<file path="config.mk">
export PLATFORM = asap7
export DESIGN_NAME = mc_ctrl
export DESIGN_NICKNAME = d
export VERILOG_FILES = /design/src/rtl/mc_defs_pkg.sv /design/src/rtl/mc_ctrl_alu_dec.sv /design/src/rtl/mc_ctrl.sv
export SDC_FILE = /design/constraint.sdc
export NUM_CORES = 1
export LEC_CHECK = 0
export ABC_AREA = 1
export BUFFER_PORTS_ARGS = -buffer_cell BUFx2_ASAP7_75t_R
export CORE_UTILIZATION = 25
export CORNER = TC
export DETAILED_ROUTE_END_ITERATION = 6
export PLACE_DENSITY = 0.45
export SYNTH_ARGS = -nofsm -noshare
export SYNTH_HDL_FRONTEND = slang
export SYNTH_SLANG_ARGS = --single-unit
</file>
<file path="constraint.sdc">
# times in ps, capacitances in fF
create_clock -name clk -period 400 [get_ports clk]
set_clock_uncertainty 5 [all_clocks]
set_input_delay 40 -clock clk [delete_from_list [all_inputs] [get_ports clk]]
set_output_delay 40 -clock clk [all_outputs]
set_load 1 [all_outputs]
</file>
<file path="src/rtl/mc_defs_pkg.sv">
//------------------------------------------------------------------------------
// mc_defs : shared definitions for the multi-cycle MIPS control unit
//           (ALU codes, opcode/funct codes, state encodings, mux selects)
// Revision: 1.0
//------------------------------------------------------------------------------
`default_nettype none

package mc_defs;

  localparam int         PC_INC    = 4;
  localparam logic [3:0] RST_STATE = 4'd0;

  localparam logic [3:0] ALU_NOP  = 4'b0000;
  localparam logic [3:0] ALU_ADD  = 4'b0001;
  localparam logic [3:0] ALU_SUB  = 4'b0010;
  localparam logic [3:0] ALU_AND  = 4'b0011;
  localparam logic [3:0] ALU_OR   = 4'b0100;
  localparam logic [3:0] ALU_NOR  = 4'b0110;
  localparam logic [3:0] ALU_SLT  = 4'b0111;
  localparam logic [3:0] ALU_SLTU = 4'b1000;
  localparam logic [3:0] ALU_ADDU = 4'b1001;
  localparam logic [3:0] ALU_SUBU = 4'b1010;
  localparam logic [3:0] ALU_SLL  = 4'b1011;
  localparam logic [3:0] ALU_LUI  = 4'b1100;
  localparam logic [3:0] ALU_SRL  = 4'b1101;

  localparam logic [5:0] OP_RTYPE = 6'b000000;
  localparam logic [5:0] OP_J     = 6'b000010;
  localparam logic [5:0] OP_JAL   = 6'b000011;
  localparam logic [5:0] OP_BEQ   = 6'b000100;
  localparam logic [5:0] OP_BNE   = 6'b000101;
  localparam logic [5:0] OP_ADDI  = 6'b001000;
  localparam logic [5:0] OP_SLTI  = 6'b001010;
  localparam logic [5:0] OP_ANDI  = 6'b001100;
  localparam logic [5:0] OP_ORI   = 6'b001101;
  localparam logic [5:0] OP_LUI   = 6'b001111;
  localparam logic [5:0] OP_LW    = 6'b100011;
  localparam logic [5:0] OP_SW    = 6'b101011;

  localparam logic [5:0] FUNCT_SLL  = 6'b000000;
  localparam logic [5:0] FUNCT_SRL  = 6'b000010;
  localparam logic [5:0] FUNCT_SLLV = 6'b000100;
  localparam logic [5:0] FUNCT_SRLV = 6'b000110;
  localparam logic [5:0] FUNCT_JR   = 6'b001000;
  localparam logic [5:0] FUNCT_ADD  = 6'b100000;
  localparam logic [5:0] FUNCT_ADDU = 6'b100001;
  localparam logic [5:0] FUNCT_SUB  = 6'b100010;
  localparam logic [5:0] FUNCT_SUBU = 6'b100011;
  localparam logic [5:0] FUNCT_AND  = 6'b100100;
  localparam logic [5:0] FUNCT_OR   = 6'b100101;
  localparam logic [5:0] FUNCT_NOR  = 6'b100111;
  localparam logic [5:0] FUNCT_SLT  = 6'b101010;
  localparam logic [5:0] FUNCT_SLTU = 6'b101011;

  typedef enum logic [3:0] {
    S_FETCH    = RST_STATE,
    S_DECODE   = 4'd1,
    S_EXE_R    = 4'd2,
    S_EXE_I    = 4'd3,
    S_WB_ALU   = 4'd4,
    S_MEM_ADDR = 4'd5,
    S_MEM_RD   = 4'd6,
    S_MEM_WB   = 4'd7,
    S_MEM_WR   = 4'd8,
    S_BRANCH   = 4'd9,
    S_JUMP     = 4'd10,
    S_JR       = 4'd11
  } state_t;

  localparam logic [1:0] SRCA_PC      = 2'b00;
  localparam logic [1:0] SRCA_REGA    = 2'b01;
  localparam logic [1:0] SRCA_SHAMT   = 2'b10;
  localparam logic [1:0] SRCB_REGB    = 2'b00;
  localparam logic [1:0] SRCB_FOUR    = 2'b01;
  localparam logic [1:0] SRCB_IMM     = 2'b10;
  localparam logic [1:0] SRCB_IMM_SH2 = 2'b11;
  localparam logic [1:0] PCS_ALU      = 2'b00;
  localparam logic [1:0] PCS_ALUOUT   = 2'b01;
  localparam logic [1:0] PCS_JUMP     = 2'b10;
  localparam logic [1:0] PCS_REGA     = 2'b11;
  localparam logic [1:0] DST_RT       = 2'b00;
  localparam logic [1:0] DST_RD       = 2'b01;
  localparam logic [1:0] DST_RA       = 2'b10;
  localparam logic [1:0] WD_ALUOUT    = 2'b00;
  localparam logic [1:0] WD_MDR       = 2'b01;
  localparam logic [1:0] WD_PC        = 2'b10;

endpackage

`default_nettype wire

</file>
<file path="src/rtl/mc_ctrl_alu_dec.sv">
//------------------------------------------------------------------------------
// alu_dec : combinational Op/Funct decode to ALU opcode, extension mode,
//           A-operand select, destination-is-rd flag and illegal flag
// Revision: 1.0
//------------------------------------------------------------------------------
`default_nettype none

module alu_dec
  import mc_defs::*;
(
  input  logic [5:0] i_op,
  input  logic [5:0] i_funct,
  output logic [3:0] o_aluop,
  output logic       o_extop,
  output logic [1:0] o_srca,
  output logic       o_dst_rd,
  output logic       o_illegal
);

  always_comb begin
    o_aluop   = ALU_NOP;
    o_extop   = 1'b0;
    o_srca    = SRCA_REGA;
    o_dst_rd  = 1'b0;
    o_illegal = 1'b0;
    case (i_op)
      OP_RTYPE: begin
        o_dst_rd = 1'b1;
        case (i_funct)
          FUNCT_ADD:  o_aluop = ALU_ADD;
          FUNCT_ADDU: o_aluop = ALU_ADDU;
          FUNCT_SUB:  o_aluop = ALU_SUB;
          FUNCT_SUBU: o_aluop = ALU_SUBU;
          FUNCT_AND:  o_aluop = ALU_AND;
          FUNCT_OR:   o_aluop = ALU_OR;
          FUNCT_NOR:  o_aluop = ALU_NOR;
          FUNCT_SLT:  o_aluop = ALU_SLT;
          FUNCT_SLTU: o_aluop = ALU_SLTU;
          // Immediate shifts take the shift amount from IR[10:6].
          FUNCT_SLL: begin
            o_aluop = ALU_SLL;
            o_srca  = SRCA_SHAMT;
          end
          FUNCT_SRL: begin
            o_aluop = ALU_SRL;
            o_srca  = SRCA_SHAMT;
          end
          FUNCT_SLLV: o_aluop = ALU_SLL;
          FUNCT_SRLV: o_aluop = ALU_SRL;
          FUNCT_JR:   o_aluop = ALU_NOP;
          default:    o_illegal = 1'b1;
        endcase
      end
      OP_ADDI: begin
        o_aluop = ALU_ADD;
        o_extop = 1'b1;
      end
      OP_ANDI: o_aluop = ALU_AND;
      OP_ORI:  o_aluop = ALU_OR;
      OP_SLTI: begin
        o_aluop = ALU_SLT;
        o_extop = 1'b1;
      end
      OP_LUI:  o_aluop = ALU_LUI;
      OP_LW, OP_SW: begin
        o_aluop = ALU_ADD;
        o_extop = 1'b1;
      end
      OP_BEQ, OP_BNE: o_aluop = ALU_SUB;
      OP_J, OP_JAL: begin
        o_aluop = ALU_NOP;
      end
      default: o_illegal = 1'b1;
    endcase
  end

endmodule

`default_nettype wire

</file>
<file path="src/rtl/mc_ctrl.sv">
//------------------------------------------------------------------------------
// mc_ctrl : multi-cycle MIPS control unit; sequences FETCH/DECODE/EXECUTE/
//           MEMORY/WRITEBACK and drives all datapath enables and selects
// Revision: 1.0
//------------------------------------------------------------------------------
`default_nettype none

module mc_ctrl
  import mc_defs::*;
(
  input  logic       clk,
  input  logic       rst,
  input  logic [5:0] Op,
  input  logic [5:0] Funct,
  input  logic       Zero,
  output logic [3:0] ALUop,
  output logic [1:0] ALUSrcA,
  output logic [1:0] ALUSrcB,
  output logic       EXTOp,
  output logic       IorD,
  output logic       MemWrite,
  output logic       IRWrite,
  output logic       PCWrite,
  output logic [1:0] PCSource,
  output logic       RegWrite,
  output logic [1:0] RegDst,
  output logic [1:0] WDSel,
  output logic       illegal,
  output logic [3:0] state
);

  state_t     r_state;
  logic       r_dst_rd;
  logic [3:0] w_aluop;
  logic       w_extop;
  logic [1:0] w_srca;
  logic       w_dst_rd;
  logic       w_illegal;

  alu_dec u_alu_dec (
    .i_op      (Op),
    .i_funct   (Funct),
    .o_aluop   (w_aluop),
    .o_extop   (w_extop),
    .o_srca    (w_srca),
    .o_dst_rd  (w_dst_rd),
    .o_illegal (w_illegal)
  );

  always_ff @(posedge clk or posedge rst) begin
    if (rst) begin
      r_state  <= S_FETCH;
      r_dst_rd <= 1'b0;
    end else begin
      case (r_state)
        S_FETCH: r_state <= S_DECODE;
        S_DECODE: begin
          r_dst_rd <= w_dst_rd;
          if (w_illegal) begin
            r_state <= S_FETCH;
          end else begin
            case (Op)
              OP_RTYPE: r_state <= (Funct == FUNCT_JR) ? S_JR : S_EXE_R;
              OP_LW, OP_SW: r_state <= S_MEM_ADDR;
              OP_ADDI, OP_ANDI, OP_ORI, OP_SLTI, OP_LUI: r_state <= S_EXE_I;
              OP_BEQ, OP_BNE: r_state <= S_BRANCH;
              OP_J, OP_JAL: r_state <= S_JUMP;
              default: r_state <= S_FETCH;
            endcase
          end
        end
        S_EXE_R, S_EXE_I: r_state <= S_WB_ALU;
        S_MEM_ADDR: r_state <= (Op == OP_LW) ? S_MEM_RD : S_MEM_WR;
        S_MEM_RD: r_state <= S_MEM_WB;
        default: r_state <= S_FETCH;
      endcase
    end
  end

  assign state = r_state;

  // Outputs are forced idle while rst is held so FETCH strobes cannot fire.
  always_comb begin
    ALUop    = ALU_NOP;
    ALUSrcA  = SRCA_PC;
    ALUSrcB  = SRCB_REGB;
    EXTOp    = 1'b0;
    IorD     = 1'b0;
    MemWrite = 1'b0;
    IRWrite  = 1'b0;
    PCWrite  = 1'b0;
    PCSource = PCS_ALU;
    RegWrite = 1'b0;
    RegDst   = DST_RT;
    WDSel    = WD_ALUOUT;
    illegal  = 1'b0;
    if (!rst) begin
      case (r_state)
        S_FETCH: begin
          IRWrite = 1'b1;
          ALUSrcB = SRCB_FOUR;
          ALUop   = ALU_ADD;
          PCWrite = 1'b1;
        end
        S_DECODE: begin
          ALUSrcB = SRCB_IMM_SH2;
          EXTOp   = 1'b1;
          ALUop   = ALU_ADD;
          illegal = w_illegal;
        end
        S_EXE_R: begin
          ALUop   = w_aluop;
          ALUSrcA = w_srca;
        end
        S_EXE_I: begin
          ALUop   = w_aluop;
          EXTOp   = w_extop;
          ALUSrcA = SRCA_REGA;
          ALUSrcB = SRCB_IMM;
        end
        S_WB_ALU: begin
          RegWrite = 1'b1;
          RegDst   = r_dst_rd ? DST_RD : DST_RT;
        end
        S_MEM_ADDR: begin
          ALUSrcA = SRCA_REGA;
          ALUSrcB = SRCB_IMM;
          EXTOp   = 1'b1;
          ALUop   = ALU_ADD;
        end
        S_MEM_RD: IorD = 1'b1;
        S_MEM_WB: begin
          RegWrite = 1'b1;
          WDSel    = WD_MDR;
        end
        S_MEM_WR: begin
          IorD     = 1'b1;
          MemWrite = 1'b1;
        end
        S_BRANCH: begin
          ALUSrcA  = SRCA_REGA;
          ALUop    = ALU_SUB;
          PCSource = PCS_ALUOUT;
          PCWrite  = (Op == OP_BEQ) ? Zero : ~Zero;
        end
        S_JUMP: begin
          PCSource = PCS_JUMP;
          PCWrite  = 1'b1;
          if (Op == OP_JAL) begin
            RegWrite = 1'b1;
            RegDst   = DST_RA;
            WDSel    = WD_PC;
          end
        end
        S_JR: begin
          PCSource = PCS_REGA;
          PCWrite  = 1'b1;
        end
        default: ;
      endcase
    end
  end

endmodule

`default_nettype wire

</file>
Word-level counts from Yosys, hierarchy flattened. Index checks and enable logic that the tools add are counted.

Register bits after elaboration: 5. Bits of input ports: 15. Output and inout bits: 25. Logic and storage cells: 103.

Equal/unequal tests: 35. Multiplexer cells: 43. Bitwise logic cells: 1. Reduce and logical (&&, ||, !) cells: 22.

Operators with widths (number): == test 6 bit, second input constant (11); one-hot mux 4 bit (11 select lines) (1); one-hot mux 4 bit (5 select lines) (2); == test 6 x 4 -> 1 bit, second input constant (6); one-hot mux 4 bit (7 select lines) (1); == test 6 x 3 -> 1 bit, second input constant (4); OR reduction 2 bit (11); == test 6 x 2 -> 1 bit, second input constant (3); two-way mux 1 bit (17); == test 4 x 3 -> 1 bit, second input constant (4); == test 4 bit, second input constant (4); two-way mux 2 bit (8); two-way mux 4 bit (4); OR reduction 14 bit (1); logical NOT 6 bit (2); one-hot mux 2 bit (2 select lines) (3); one-hot mux 2 bit (3 select lines) (2); one-hot mux 4 bit (3 select lines) (1); OR reduction 3 bit (4); OR reduction 11 bit (1); == test 4 x 2 -> 1 bit, second input constant (2); one-hot mux 1 bit (2 select lines) (4); OR reduction 5 bit (1); == test 4 x 1 -> 1 bit, second input constant (1); other kinds (3) (3).

Depth between registers and ports, before layout. Gate-level depths: netlist (run 1).

Word-level depth: 6. Mapped depth: 9. Depth with buffers taken out: 9.

Hierarchy. From an unflattened synthesis (run 1), not the netlist that was laid out.

Cells, all modules: 195. Area total of the unflattened synthesis: 22.001 um^2.

By module, submodules not included: mc_ctrl (instances 1, cells an instance 108, area an instance 12.597 um^2, sequential area each 1.895 um^2); alu_dec (instances 1, cells an instance 87, area an instance 9.404 um^2, sequential area each 0.000 um^2).

Worst setup path after synthesis (run 1). No wires, ideal clock.

Path type: register to output. Start point: register r_state[2] (netlist: state[2]). End point: output port PCWrite. Arrival time: 216.0 ps. Data required time: 355.0 ps. Setup slack: 139.0 ps. Stages on the path, launching flop included: 8. Buffers on the path: 0. Path through: DFFASRHQNx1 > INVx2 > NOR2x1 > NAND2x1 > NOR2x2 > NAND2x1 > NOR2x1 > OR3x1.

Word-level cells in the longest chain between the ends: 4.

RTL lines: start: declaration (RTL line mc_ctrl.sv:32) `state_t r_state;`; start signal: assignment (RTL line mc_ctrl.sv:63) `OP_RTYPE: r_state <= (Funct == FUNCT_JR) ? S_JR : S_EXE_R;`; start signal: assignment (RTL line mc_ctrl.sv:73) `S_MEM_ADDR: r_state <= (Op == OP_LW) ? S_MEM_RD : S_MEM_WR;`; == test 4 bit or logical NOT 4 bit (tied branches) (RTL line mc_ctrl.sv:98) `case (r_state)`; OR reduction 3 bit (no source line); one-hot mux 1 bit (2 select lines) (*) (RTL line mc_ctrl.sv:98); two-way mux 1 bit (*) (RTL line mc_ctrl.sv:97) `if (!rst) begin`; end: declaration (RTL line mc_ctrl.sv:23) `output logic PCWrite,`.

Mark *: on every way between the ends. The rest lies on a longest branch, timed or not.

Worst setup path in the final report (run 1).
Start point: register r_state[0] (netlist: state[0]). End point: output port ALUSrcA[0].

Word-level cells in the longest chain between the ends: 4.

RTL lines: == test 4 bit, or another cell as far along (RTL line mc_ctrl.sv:98); OR reduction 3 bit (no source line); one-hot mux 2 bit (2 select lines) (*) (RTL line mc_ctrl.sv:98); two-way mux 2 bit (*) (RTL line mc_ctrl.sv:97); end: declaration (RTL line mc_ctrl.sv:17) `output logic [1:0] ALUSrcA,`.

Marked as above.

==> flow_summary.ini, run 1 <==
[placement]
dpl_cell_area_um2 = 23.4
place_ws_ps = 90.1
dp.cells = 285
port_buffers = 39
gp_congestion = 0.565
dpl.hpwl_um = 390

[worst_setup_path]
cp_num_buf_inv = 3
critPathLaunchType = register
endpoint_kind = output pin
path_delay_family = flip-flops
worstPathMaxFanout = 9
critPathArrivalTime_ps = 305
cp_slowest_stage_delay_ps = 97
worstPathCellList = INVx4 > AND3x1 > AND2x2 > INVx1 > OA211x2 > AOI21x1 > BUFx2
worstPathRequired_ps = 355
crit_slowest_cell = DFFASRHQNx1
crit_type = register to output pin

[final_layout]
final_nets = 241
fillers = 414
drive_gt1_share_pct = 35.1
area_growth_pct = 24.5
stdcell_count = 289
stdcell_area_um2 = 23.7
diodes = 0
post-route-util_pct = 31.5

[synth]
yosysSeqAreaShare_pct = 9.97
yosysTopAreaCellShare_pct = 13.3
synth_async_sr_flop_share_pct = 100
synth_area_per_cell_um2 = 0.103
synth_commonest_cells = NAND2x1, NOR2x1, INVx1, NAND3x1, AND3x1
yosysMostFrequentCell = NAND2x1
synth_cells = 184
synth_area_leaders = NAND2x1, NOR2x1, NAND3x1
synthesis.area_um2 = 19.0
synth_ff_type = DFFASRHQNx1
ys_seq_elements = 5
yosysWarnings = 1
synth_area_leader_cell = NAND2x1
synth_cell_types = 29

[pwr]
fin_total_pwr_mw = 0.103
ir_drop_uv = 792
p_leak_nw = 20.1
powerDensity_mw_per_mm2 = 4350

[sta]
hold_ws_ps = 30.9
fin_ws_ps = 50.3
fin_crit_ps = 350
tightestPinTransition_ps = 97.7
rsz0062_at_grt = no
max_freq_mhz = 2860
layout_worst_path_cycle_share_pct = 87.4
fin_setup_tns_ps = 0
setup_viol = 0
relSlewSlack_pct = 69.5
hold_viol_final = 0
slew_viol_final = 0

[global_route]
grt_busiest_layer = M2
grt_pass1_wl_um = 687
grt_overflow_total = 0
use_m2_pct = 11.1
grt.total_usage_pct = 4.61
m4_usage_pct = 1.26
grt_max_degree = 15
grt_pass1_vias = 1523
grt_util_m3_pct = 8.98

[die]
die_w_um = 10.7
rows = 32
die_y_um = 10.7
core_um2 = 75.1
ios = 40
start_util_pct = 25.3
die_area_um2 = 115

[run_status]
status = finished clean

[clocking]
ctsResizeCount = 0
numCtsBuffers = 3
clk_pin_slew_ps = 13
htree_levels = 1
cts_tree = built
cts_setup_buffers = 0
clk_latency_ps = 35
clockBufferDepth = 2
cts.sinks = 5
clockRootBuffer = BUFx2
ctsHoldBuffers = 0

[detailed_routing]
routed_wl_um = 432
postRouteAntennaNets = 0
drt_iter0_drc = 19
drt-pass1-iter-count = 3
wl_per_cell_um = 1.49
vias_per_cell = 5.28
vias = 1526
m4WireLength_um = 32
wl_m3_um = 189
drt-m2-wl_um = 198
drc = 0

[job]
max_cap_viol_count = 0

[hold_path]
hp-class = input port to asynchronous set/reset pin
worst min-delay path, delay by kind of cell:
family,cells,cell delay (ps)
buf+inv,3,59
layout make-up:
cell class                 count  area [um2]  area share [%]
multi-input combinational    146        15.3            64.5
clock buffer                   4       0.292            1.23
tap                           64        1.87            7.88
inverter                      25        1.21            5.11
tie                            5       0.219           0.924
timing repair buffer          40        2.93            12.4
sequential                     5        1.90            8.00
flip-flops by register name, indices dropped and copies added (netlist names):
name	flops
r_dst_rd	1
state	4
placed cells by master (no fill, tap or decap), types with 4 or more instances in the layout:
cell type	n
NOR2x2	5
OR3x1	4
AND3x1	13
BUFx2	43
DFFASRHQNx1	5
OAI21x1	7
INVx2	5
NAND3x1	14
TIEHIx1	5
AOI21x1	8
NAND2x1	29
INVx1	19
NOR2x1	27
AND2x2	12
AO21x1	8
where the power goes:
group / leakage [nW] / internal [mW] / total (mW) / switching (mW)
Sequential: 0.747 / 0.0131 / 0.0199 / 0.00681
Combinational: 19.1 / 0.0291 / 0.0670 / 0.0380
Clock: 0.273 / 0.0100 / 0.0161 / 0.00610
Total: 20.1 / 0.0521 / 0.103 / 0.0509
layer usage:
layer / share of wire (%) / vias to the layer above
M3: 44 / 56
M5: 2.8 / 0
M6: 0 / 0
M2: 46 / 790
M1: - / 669
M4: 7.4 / 11
M7: 0 / -
logic make-up after synthesis:
| kind of cell | count (synthesis) | synth area share [%] |
|---|---|---|
| flip-flops | 5 | 9.97 |
| other | 1 | 0.230 |
| buffers and inverters | 32 | 9.51 |
| XOR/XNOR | 2 | 1.69 |
| AND/OR/NAND/NOR | 116 | 62.7 |
| AO/OA/AOI/OAI | 28 | 15.9 |
worst paths after layout:
check | start | to | slack [ps] | cells past startpoint
worst max-delay path | state[0]$_DFF_PP0_ | ALUSrcA[0] | 50 | 7
worst min-delay path | rst | state[0]$_DFF_PP0_ | 31 | 3
worst max register to register | state[0]$_DFF_PP0_ | state[3]$_DFF_PP0_ | 151 | 5
worst min register to register | r_dst_rd$_DFFE_PP0P_ | r_dst_rd$_DFFE_PP0P_ | 79 | 2
max in group asynchronous | rst | state[3]$_DFF_PP0_ | 340 | 3
min in group clk | Op[3] | state[0]$_DFF_PP0_ | 55 | 4
(Power assumes the default switching activity.)
==> inputs of run 2 (changes only) <==
- RECOVER_POWER: default -> 50
- TNS_END_PERCENT: default -> 50
==> flow_summary.ini, run 2 (synthesis results as in run 1) <==
[run_status]
status = finished clean

[detailed_routing]
drc = 0
postRouteAntennaNets = 0
drt-pass1-iter-count = 3
wl_per_cell_um = 1.49
drt_iter0_drc = 19
wl_m3_um = 189
routed_wl_um = 432
vias_per_cell = 5.29
drt-m2-wl_um = 198
m4WireLength_um = 32
vias = 1528

[final_layout]
final_nets = 241
final-seq-area_um2 = 1.90
diodes = 0
stdcell_count = 289
final_common_cell = BUFx2
fillers = 414
final_cell_mix = BUFx2, NAND2x1, NOR2x1
drive_gt1_share_pct = 34.2
area_growth_pct = 24.3
largest_reg_flops = 4
multi_input_area_um2 = 15.3

[sta]
rsz0062_at_grt = no
hold_viol_final = 0
max_freq_mhz = 2860
tightestPinTransition_ps = 97.7
relSlewSlack_pct = 69.5
fin_crit_ps = 350
layout_worst_path_cycle_share_pct = 87.4
fin_setup_tns_ps = 0
fin_ws_ps = 50.3
setup_viol = 0
slew_viol_final = 0

[placement]
place_ws_ps = 90.1
gp_congestion = 0.565
dpl.hpwl_um = 390
port_buffers = 39
dp.cells = 285

[die]
die_area_um2 = 115
start_util_pct = 25.3
rows = 32
ios = 40
core_um2 = 75.1
die_w_um = 10.7
die_y_um = 10.7

[global_route]
grt.total_usage_pct = 4.61
grt_pass1_vias = 1523
grt_max_degree = 15
grt_pass1_wl_um = 687
grt_overflow_total = 0

[clocking]
clockRootBuffer = BUFx2
numCtsBuffers = 3
clockBufferDepth = 2
ctsHoldBuffers = 0
cts_tree = built
clk_pin_slew_ps = 13
cts.sinks = 5
cts_setup_buffers = 0
htree_levels = 1
clk_latency_ps = 35
ctsResizeCount = 0

[worst_setup_path]
worstPathRequired_ps = 355
worstPathMaxFanout = 9
critPathArrivalTime_ps = 305
critPathLaunchType = register
crit_type = register to output pin
endpoint_kind = output pin

[pwr]
sw_frac_of_total_pct = 49.4
ir_drop_uv = 792
intPower_mw = 0.0521
p_leak_nw = 20.0
clkPwrFrac_pct = 15.6
powerDensity_mw_per_mm2 = 4360
pwr-share-seq_pct = 19.3
comb_power_share_pct = 65.1
p_sw_mw = 0.0509

[hold_path]
hp-class = input port to asynchronous set/reset pin

[job]
max_cap_viol_count = 0
==> run 2: cell count changes in the layout (fill, tap and decap cells not counted) <==
cell   change
BUFx2      +1
BUFx3      -1
INVx1      +2
INVx2      -2
==> run 2: power groups by stage <==
stage | logic [mW] | registers (mW) | clock network (mW)
global route | 0.0708 | 0.0203 | 0.0172
floorplan | 0.0572 | 0.0140 | 0
finish | 0.0670 | 0.0198 | 0.0161
detailed placement | 0.0678 | 0.0201 | 0
global placement | 0.0682 | 0.0201 | 0
CTS | 0.0680 | 0.0199 | 0.0161
==> run 2: metrics by stage <==
stage	hold WS, ps	util [%]	total power, mW	area (um2)
after global placement	70.3	31.1	0.0883	23.4
final	36.3	31.5	0.103	23.6
after global routing	38.2	31.5	0.108	23.6
after detailed placement	69.4	31.1	0.0879	23.4
after CTS	30.8	31.5	0.104	23.7
after floorplan	46.9	-	0.0712	19.2
==> run 2: area by class of cell <==
cell class              count  area share (%)
flip-flops and latches      5            8.02
clock buffers               4            1.23
multi-input cells         146            64.6
repair buffers             40            12.3
tie cells                   5           0.925
inverters                  25            5.00
well taps                  64            7.90
==> run 2: worst paths after layout <==
| check | slack, ps | from | endpoint | cells past startpoint |
|---|---|---|---|---|
| setup / recovery | 50 | state[0]$_DFF_PP0_ | ALUSrcA[0] | 7 |
| min in group clk | 55 | Op[3] | state[0]$_DFF_PP0_ | 4 |
| max in group asynchronous | 334 | rst | state[3]$_DFF_PP0_ | 3 |
| hold / removal | 36 | rst | state[0]$_DFF_PP0_ | 3 |
| setup reg to reg | 151 | state[0]$_DFF_PP0_ | state[3]$_DFF_PP0_ | 5 |
| hold reg to reg | 79 | r_dst_rd$_DFFE_PP0P_ | r_dst_rd$_DFFE_PP0P_ | 2 |
==> run 2: worst max-delay path, cell delays in order, from the launching register on <==
cell and delay (ps):
DFFASRHQNx1 97, INVx4 22, AND3x1 38, AND2x2 29, INVx1 12, OA211x2 37, AOI21x1 13, BUFx2 20
==> run 2: layer usage <==
layer	track usage, %	vias up	part of all wire (%)
M7	0	-	0
M6	0	0	0
M5	1.01	0	2.8
M4	1.26	11	7.4
M3	8.98	56	44
M2	11.1	792	46
M1	-	669	-
